File: config.mk
export PLATFORM = asap7
export DESIGN_NAME = rr_arb_4x1
export DESIGN_NICKNAME = d
export VERILOG_FILES = /design/src/rtl/arb_pkg.sv /design/src/rtl/mux_4x1.sv /design/src/rtl/rr_pick_4.sv /design/src/rtl/rr_arb_4x1.sv
export SDC_FILE = /design/constraint.sdc
export NUM_CORES = 1
export LEC_CHECK = 0
export BUFFER_PORTS_ARGS = -buffer_cell BUFx3_ASAP7_75t_R
export CAP_MARGIN = 20
export CORE_UTILIZATION = 45
export CORNER = TC
export DETAILED_ROUTE_END_ITERATION = 6
export PLACE_DENSITY_LB_ADDON = 0.25
export SYNTH_ARGS = -nofsm -noshare
export SYNTH_HDL_FRONTEND = slang
export SYNTH_SLANG_ARGS = --single-unit
File: constraint.sdc
# times in ps, capacitances in fF
create_clock -name clk -period 330 [get_ports clk]
set_input_delay 82.5 -clock clk [delete_from_list [all_inputs] [get_ports clk]]
set_output_delay 82.5 -clock clk [all_outputs]
set_load 2 [all_outputs]
File: src/rtl/arb_pkg.sv
// arb_pkg: shared types and sizes for the 4-requester round-robin arbiter.
package arb_pkg;
   typedef enum logic {IDLE, GRANT} arb_state_t;
   localparam int NUM_REQ = 4;
   localparam int SEL_W   = 2;
   localparam int CNT_W   = 8;
endpackage

File: src/rtl/mux_4x1.sv
// mux_4x1: combinational 4:1 bit select.
module mux_4x1 (
   input  logic [1:0] sel,
   input  logic [3:0] in,
   output logic       out
);
   assign out = in[sel];
endmodule

File: src/rtl/rr_pick_4.sv
// rr_pick_4: combinational round-robin picker, first set req after rr_ptr wins.
module rr_pick_4
   import arb_pkg::*;
(
   input  logic [NUM_REQ-1:0] req,
   input  logic [SEL_W-1:0]   rr_ptr,
   output logic [SEL_W-1:0]   pick,
   output logic               any
);
   logic [SEL_W-1:0] idx;
   // Walk from the farthest offset down so the nearest set bit is assigned last.
   always_comb begin
      pick = '0;
      idx  = '0;
      any  = |req;
      for (int k = NUM_REQ; k >= 1; k--) begin
         idx = rr_ptr + SEL_W'(k);
         if (req[idx]) pick = idx;
      end
   end
endmodule

File: src/rtl/rr_arb_4x1.sv
// rr_arb_4x1: round-robin arbiter sharing a 4:1 bit mux over valid/ready.
// Define ARB_GRANT_CNT_EN to add saturating per-requester grant counters.
module rr_arb_4x1
   import arb_pkg::*;
#(
   parameter int MAX_HOLD = 4
) (
   input  logic                     clk,
   input  logic                     rst_n,
   input  logic [NUM_REQ-1:0]       req,
   input  logic [NUM_REQ-1:0]       data,
   input  logic                     out_ready,
   output logic [NUM_REQ-1:0]       grant,
   output logic [SEL_W-1:0]         sel,
   output logic                     out_valid,
   output logic                     out_data
`ifdef ARB_GRANT_CNT_EN
   ,
   output logic [NUM_REQ*CNT_W-1:0] grant_cnt
`endif
);
   localparam int HW = MAX_HOLD > 1 ? $clog2(MAX_HOLD) : 1;
   arb_state_t       state;
   logic [HW-1:0]    hold_cnt;
   logic [SEL_W-1:0] rr_ptr, pick;
   logic             any, xfer, last;
   rr_pick_4 u_pick (.req(req), .rr_ptr(rr_ptr), .pick(pick), .any(any));
   mux_4x1 u_mux (.sel(sel), .in(data), .out(out_data));
   assign out_valid = (state == GRANT) & req[sel];
   assign xfer      = out_valid & out_ready;
   assign last      = hold_cnt == HW'(MAX_HOLD - 1);
   // Withdrawal and forced release both fall back to IDLE for one arbitration cycle.
   always_ff @(posedge clk or negedge rst_n)
      if (!rst_n) begin
         state    <= IDLE;
         grant    <= '0;
         sel      <= '0;
         hold_cnt <= '0;
         rr_ptr   <= SEL_W'(NUM_REQ - 1);
      end else if (state == IDLE) begin
         if (any) begin
            state    <= GRANT;
            grant    <= NUM_REQ'(1) << pick;
            sel      <= pick;
            rr_ptr   <= pick;
            hold_cnt <= '0;
         end
      end else if (!req[sel] || (xfer && last)) begin
         state <= IDLE;
         grant <= '0;
      end else if (xfer) hold_cnt <= hold_cnt + 1'b1;
`ifdef ARB_GRANT_CNT_EN
   always_ff @(posedge clk or negedge rst_n)
      if (!rst_n) grant_cnt <= '0;
      else if (state == IDLE && any && grant_cnt[pick*CNT_W +: CNT_W] != '1)
         grant_cnt[pick*CNT_W +: CNT_W] <= grant_cnt[pick*CNT_W +: CNT_W] + 1'b1;
`endif
endmodule

## After elaboration in Yosys (flattened, before gate mapping)

Cells that the tools add are included.

- Output and inout port bits: 8
- Flip-flop bits (word level): 11
- Word-level logic and storage cells: 56

- Multiplexer cells: 26
- Reductions and logical operators: 8
- Equal/unequal tests: 4
- Add/subtract/negate cells: 4
- Magnitude comparators: 5
- Bitwise gates (word level): 3
- Shift-type cells: 1

Operators with widths:

| kind | count |
|---|---|
| two-way mux 2 bit | 8 |
| < comparator 2 x 3 -> 1 bit, second input constant | 5 |
| binary-select mux 1 bit (select 2 bit) | 6 |
| two-way mux 4 bit | 3 |
| two-way mux 1 bit | 9 |
| adder 2 x 1 -> 2 bit, second input constant | 2 |
| adder 2 bit, second input constant | 2 |
| inequality test 2 x 1 -> 1 bit, second input constant | 2 |
| AND reduction 2 bit | 2 |
| OR reduction 4 bit | 1 |
| << shifter 1 x 2 -> 4 bit, first input constant | 1 |
| AND reduction 3 bit | 1 |
| bitwise AND 1 bit | 2 |
| == test 2 bit, second input constant | 1 |
| inequality test 2 bit, second input constant | 1 |
| nonzero test 2 bit | 1 |
| logical AND 1 bit | 1 |
| zero test 1 bit | 1 |
| logical OR 1 bit | 1 |
| NOT 1 bit | 1 |

## Depth between registers and ports, before layout

Gate-level depths: netlist of the first run.

- Depth after elaboration: 9
- Depth in mapped cells: 6

## Hierarchy

From an unflattened synthesis of the first run, not the netlist that was laid out.

- Cells, all modules: 90
- Area total of the unflattened synthesis: 11.256 µm²

By module, submodules not included:

| module | cells each | instances | area each (µm²) |
|---|---|---|---|
| rr_arb_4x1 | 65 | 1 | 9.069 |
| rr_pick_4 | 17 | 1 | 1.502 |
| mux_4x1 | 8 | 1 | 0.685 |

## Least setup slack after synthesis of the first run

No wires, ideal clock.

- Path kind: input to register
- From: input port req[1]
- To: register grant[0]
- Cell stages on the path: 5
- Setup slack: 72.6 ps
- Data arrival time: 230.8 ps
- Path through: NAND2x1 -> OA211x2 -> AOI211x1 -> AOI22x1 -> OAI22x1

- Elaborated cells between the ends (all ways): 26
- Those cells by class: 1 x eq/ne; 1 x shift; 16 x mux; 2 x bitwise; 6 x reduce/logical

RTL lines:

| item | line | source |
|---|---|---|
| start: declaration | rr_arb_4x1.sv:10 | `input logic [NUM_REQ-1:0] req,` |
| binary-select mux 1 bit (select 2 bit) | rr_arb_4x1.sv:29 | `assign out_valid = (state == GRANT) & req[sel];` |
| two-way mux 1 bit (not written as such) | rr_arb_4x1.sv:29 |  |
| bitwise AND 1 bit | rr_arb_4x1.sv:29 |  |
| named net out_valid | rr_arb_4x1.sv:15 | `output logic out_valid,` |
| bitwise AND 1 bit | rr_arb_4x1.sv:30 | `assign xfer = out_valid & out_ready;` |
| logical AND 1 bit | rr_arb_4x1.sv:48 | `end else if (!req[sel] \|\| (xfer && last)) begin` |
| logical OR 1 bit | rr_arb_4x1.sv:48 |  |
| inequality test 2 x 1 -> 1 bit (no source line) | -- |  |
| AND reduction 2 bit (no source line) | -- |  |
| end signal: assignment | rr_arb_4x1.sv:43 | `grant <= NUM_REQ'(1) << pick;` |
| end: declaration | rr_arb_4x1.sv:13 | `output logic [NUM_REQ-1:0] grant,` |

The timed path passes the listed nets, and every way through them passes these cells. The select of a mux whose other input is x is not followed.
A chain may end at the register's enable or synchronous reset.

## Worst setup path after layout of the first run

- From: register sel[1]
- To: output port out_data

- Word-level cells in the longest chain between the ends: 2

Ends and longest elaborated chain:

| item | line | source |
|---|---|---|
| start: declaration | rr_arb_4x1.sv:14 | `output logic [SEL_W-1:0] sel,` |
| start signal: assignment | rr_arb_4x1.sv:44 | `sel <= pick;` |
| binary-select mux 1 bit (select 2 bit) | mux_4x1.sv:7 | `assign out = in[sel];` |
| two-way mux 1 bit (not written as such) | mux_4x1.sv:7 |  |
| end: declaration | rr_arb_4x1.sv:16 | `output logic out_data` |

No other way between the ends. The select of a mux whose other input is x is not followed.

==> flow_summary_export.csv, run 1 <==
group,metric,value,unit
placed_design,gp_congestion,0.470,
timing,fin_worst_skew,2.43,ps
worst_setup_path,cp-end-kind,"primary output",
flow_run,cap_violations,0,
pwr,peakVddDrop,5650,uV
timing,fin_crit_sh,94.0,%
cts,ctsResizeCount,0,
pwr,p_leak,8.65,nW
floorplanning,core-area,21.3,um2
layout,syn2layout_area_growth,32.2,%
cts,clkTransAtPathRegs,20,ps
layout,diodes,0,
timing,maxSlewHeadroom,80.2,%
placed_design,place_ws,50.7,ps
cts,cts_buffers,3,
route,routed_wl,182,um
grt,overflow,0,
worst_setup_path,worst-setup-path-type,"flip-flop to primary output",
route,ant_nets,0,
cts,h-tree-depth,1,
layout,fillers,127,
timing,fin_ws,19.8,ps
route,via_per_inst,5.71,
route,drtIter0Drc,10,
route,wl_m4,18,um
route,wl_per_cell,1.29,um
grt,grt_pass1_vias,771,
cts,cts.sinks,11,
grt,grtUsageTotal,5.63,%
timing,setup_viol_count_final,0,
yosys,ys.flop_type,"DFFASRHQNx1",
cts,postCtsSetupBuffers,0,
timing,min_period,310,ps
grt,grt_pass1_wl,310,um
timing,tightest_slew,63.2,ps
status,status,"finished clean",
yosys,ys_warn_count,1,
worst_setup_path,path_cells,"BUFx6f, AND2x2, AO21x1, OR2x2, OA21x2, BUFx3",
floorplanning,die_h,6.72,um
yosys,synth_cell_types,24,
floorplanning,start_util,47.0,%
worst_setup_path,critPathLaunchType,"flip-flop",
yosys,synth_area_per_cell,0.132,um2
worst_setup_path,cp_top_family,"flip-flops",
worst_setup_path,max_stage_delay,62,ps
layout,num-nets-final,119,
yosys,synthCells,76,
route,dr_wl_m3,89,um
pwr,p_per_area,19400,nW/um2
timing,maxSlewViolCount,0,
route,top_layer_used,"M5",
floorplanning,pin_count,19,
worst_setup_path,critPathMaxFanout,8,
cts,cts_buffer_depth,2,
yosys,synth_area_leader_cell,"DFFASRHQNx1",
cts,cts_hold_buf,0,
floorplanning,fp.dieW,6.72,um
floorplanning,die-area,45.1,um2
yosys,synth.area.top_cells,"DFFASRHQNx1 (42%), AO21x1 (7.9%), INVx1 (6.1%)",
worst_setup_path,timing.critical_path.from,"sel[1]",
worst_setup_path,worst-path-buf-inv,2,
timing,tns,0,ps
yosys,seq_area_frac_synth,41.6,%
route,vias,805,
hold_path,min_path_type,"input port to asynchronous set/reset pin",
yosys,netlist_area,10.0,um2
timing,rsz0062_at_grt,"false",
placed_design,dp.final_hpwl,149,um
timing,max_freq,3.22,GHz
cts,cts-root-buf,"BUFx2",
worst_setup_path,r2r-start,"sel[1]",
worst_setup_path,cp_data_arrival_time,228,ps
cts,clock_latency,40,ps
pwr,power,0.256,mW
route,m2Wirelength,63,um
layout,final_util,62.1,%
placed_design,io_buffers,18,
route,drc,0,
worst_setup_path,critical-path-slowest-cell,"DFFASRHQNx1",
yosys,ys_ff_latch,11,
worst_setup_path,required,248,ps
route,drtPass1Iterations,2,
cts,cts_tree,"built",
timing,final_hold_viol_count,0,
yosys,synth.top_cell.area_share,41.6,%
yosys,synthArstFlopShare,100,%
layout,drive_gt1_share,36.4,%
floorplanning,fp-row-count,17,
grt,grt_start_max_net_pins,12,
[Yosys cell counts, drive strengths merged, types with 2 or more instances]
| cell type | number |
|---|---|
| NAND2 | 5 |
| INV | 15 |
| OR3 | 2 |
| AO21 | 9 |
| AND2 | 5 |
| OAI22 | 4 |
| DFFASRHQN | 11 |
| OR2 | 2 |
| OAI21 | 2 |
| BUF | 3 |
| AND3 | 3 |
| OA21 | 6 |
[metrics by stage]
stage	instance area (um2)	std cells	hold WS [ps]
floorplan	10.5	86	55.3
global placement	12.8	136	57.0
detailed placement	12.8	136	57.6
CTS	13.1	140	33.9
global route	13.2	141	32.3
finish	13.2	141	34.3
[flip-flops by register name, summed over array words and instances (netlist names)]
name and count:
grant 4, hold_cnt 2, rr_ptr 2, sel 2
state 1
[power breakdown]
part           internal (mW)  total [mW]  switching [mW]  leakage (nW)
Clock                 0.0123      0.0250          0.0127         0.273
Combinational         0.0747       0.148          0.0734          6.56
Sequential            0.0640      0.0831          0.0191          1.81
[worst reg2reg max path, stage delays in order (launching register included)]
cell	delay, ps
DFFASRHQNx1	60
BUFx6f	23
NAND2x1	10
OA211x2	35
AOI211x1	21
BUFx3	30
AOI22x1	27
OAI22x1	21
[area by class of cell]
type                       count  area [um2]  share of cell area (%)
inverter                      15       0.671                    5.07
tie                           11       0.481                    3.63
multi-input combinational     46        4.83                    36.5
sequential                    11        4.17                    31.5
tap                           34       0.991                    7.49
clock buffer                   4       0.292                    2.20
timing repair buffer          20        1.81                    13.7
[per-layer routing]
layer,GRT usage (%),up-vias
M1,-,307
M2,10.9,443
M3,11.4,42
M4,1.94,13
M5,3.38,0
M6,0,0
M7,0,-
[placed cells by master (no fill, tap or decap)]
| cell | count |
|---|---|
| OR2x2 | 2 |
| BUFx3 | 19 |
| AO32x1 | 1 |
| AOI211x1 | 1 |
| DFFASRHQNx1 | 11 |
| AO221x1 | 1 |
| INVx2 | 1 |
| AOI221x1 | 1 |
| OA211x2 | 1 |
| AND2x2 | 5 |
| OAI22x1 | 4 |
| AO21x1 | 9 |
| INVx1 | 14 |
| OA21x2 | 6 |
| OAI21x1 | 2 |
| BUFx6f | 1 |
| OR4x1 | 1 |
| AOI22x1 | 1 |
| NAND2x1 | 5 |
| TIEHIx1 | 11 |
| AOI21x1 | 1 |
| AND3x1 | 3 |
| BUFx2 | 4 |
| OR3x1 | 2 |
[final timing paths]
kind	to	slack, ps	depth (start not counted)
worst max-delay path	out_data	20	6
worst min-delay path	sel[0]	34	1
worst max register to register	grant[0]	82	7
worst min register to register	grant[1]	56	1
max in group asynchronous	rr_ptr[1]	264	1
min in group clk	grant[1]	56	1
[cell families after synthesis]
group	Yosys count	synth area share [%]
AOI/OAI and AO/OA	28	32.3
and+or+nand+nor	18	15.9
buffers and inverters	18	9.75
other	1	0.437
DFF	11	41.6
Note: power is estimated with default switching activity, not from simulation.
==> inputs of run 2 (changes only) <==
Settings changed: CORE_UTILIZATION 45 to 35.
==> run 2 against run 1 <==
Compared with the run above:
- largest power group unchanged
- critical endpoint is now out_valid
- flip-flop and latch count did not move
- wire length rose by 3.3%
- worst hold slack improved by 0.36 ps
- sequential share of layout area fell by 0.28 points
- setup slack got worse by 3.6 ps
- global-route usage fell by 0.84 points
==> flow_summary_export.csv, run 2 (synthesis results as in run 1) <==
group,metric,value,unit
grt,grt_pass1_wl,323,um
cts,h-tree-depth,1,
cts,cts_hold_buf,0,
route,drtIter0Drc,26,
pwr,peakVddDrop,6640,uV
route,vias,780,
flow_run,cap_violations,0,
route,drc,0,
timing,tns,0,ps
worst_setup_path,required,248,ps
route,via_per_inst,5.38,
route,ant_nets,0,
cts,clock_latency,40,ps
timing,max_freq,3.19,GHz
layout,diodes,0,
worst_setup_path,critPathLaunchType,"flip-flop",
cts,cts-root-buf,"BUFx2",
pwr,p_leak,8.65,nW
layout,num-nets-final,119,
floorplanning,start_util,36.9,%
route,drtPass1Iterations,2,
layout,largest_reg_flops,4,
floorplanning,die-area,54.0,um2
worst_setup_path,cp-end-kind,"primary output",
cts,cts_buffer_depth,2,
floorplanning,pin_count,19,
worst_setup_path,critPathMaxFanout,5,
grt,overflow,0,
timing,tightest_slew,61.1,ps
cts,cts_tree,"built",
worst_setup_path,cp_data_arrival_time,231,ps
grt,grt_pass1_vias,738,
placed_design,io_buffers,18,
grt,grt_start_max_net_pins,12,
pwr,power,0.256,mW
floorplanning,fp.dieW,7.35,um
timing,setup_viol_count_final,0,
layout,final-seq-area,4.17,um2
layout,drive_gt1_share,36.4,%
grt,grtUsageTotal,4.79,%
cts,clkTransAtPathRegs,21,ps
timing,fin_crit_sh,95.1,%
cts,cts.sinks,11,
layout,top_register,"grant",
floorplanning,core-area,27.1,um2
layout,syn2layout_area_growth,33.3,%
timing,rsz0062_at_grt,"false",
timing,maxSlewViolCount,0,
layout,fillers,160,
timing,final_hold_viol_count,0,
floorplanning,die_h,7.35,um
floorplanning,fp-row-count,19,
placed_design,gp_congestion,0.458,
hold_path,min_path_type,"input port to asynchronous set/reset pin",
placed_design,dp.final_hpwl,154,um
cts,cts_buffers,3,
layout,multi_input_area,4.83,um2
route,wl_per_cell,1.30,um
status,status,"finished clean",
placed_design,place_area,12.9,um2
timing,maxSlewHeadroom,80.9,%
layout,mostFrequentLayoutCell,"BUFx3",
cts,postCtsSetupBuffers,0,
layout,final_area,13.4,um2
timing,fin_worst_skew,2.44,ps
pwr,p_per_area,19200,nW/um2
worst_setup_path,worst-setup-path-type,"flip-flop to primary output",
route,routed_wl,188,um
timing,min_period,314,ps
cts,ctsResizeCount,0,
layout,layout_common_cells,"BUFx3 (19), INVx1 (14), DFFASRHQNx1 (11), TIEHIx1 (11), AO21x1 (9)",
run 2: cell counts in the layout (fill, tap and decap cells not counted):
Identical to the previous run, type by type.
run 2: path summary, 6_finish.rpt:
| kind | depth (start not counted) | start | end | slack (ps) |
|---|---|---|---|---|
| worst max-delay path | 5 | sel[1] | out_valid | 16 |
| worst max register to register | 7 | sel[1] | grant[2] | 67 |
| worst min-delay path | 1 | rst_n | grant[1] | 35 |
| min in group clk | 1 | grant[3] | grant[3] | 56 |
| worst min register to register | 1 | grant[3] | grant[3] | 56 |
| max in group asynchronous | 1 | rst_n | rr_ptr[1] | 264 |
run 2: cell type report:
cell class              instances  share of cell area [%]
flip-flops and latches         11                    31.2
repair buffers                 20                    13.5
well taps                      38                    8.30
tie cells                      11                    3.60
inverters                      15                    5.02
clock buffers                   4                    2.18
multi-input cells              46                    36.1
run 2: through the flow:
stage	hold slack, ps	std cells	utilization (%)	setup slack, ps
after global routing	33.1	145	49.2	6.97
after CTS	34.3	144	48.7	2.93
final	34.7	145	49.2	16.2
after global placement	57.0	140	47.6	53.4
after floorplan	55.3	86	-	72.6
after detailed placement	57.9	140	47.6	50.1
run 2: where the power goes:
part | switching [mW] | total [mW] | internal [mW]
Clock | 0.0129 | 0.0252 | 0.0123
Sequential | 0.0205 | 0.0845 | 0.0640
Combinational | 0.0715 | 0.146 | 0.0746
run 2: per-layer routing:
metal	share of wire, %	global-route usage [%]	routed length [um]
M4	10	2.01	19
M7	0	0	0
M5	4.3	1.98	8
M6	0	0	0
M2	35	9.12	65
M3	50	10.2	94
run 2: critical path, stage by stage (launching register included):
cell	delay [ps]
DFFASRHQNx1	75
BUFx6f	27
NAND2x1	8
OA211x2	35
AOI211x1	20
BUFx3	26
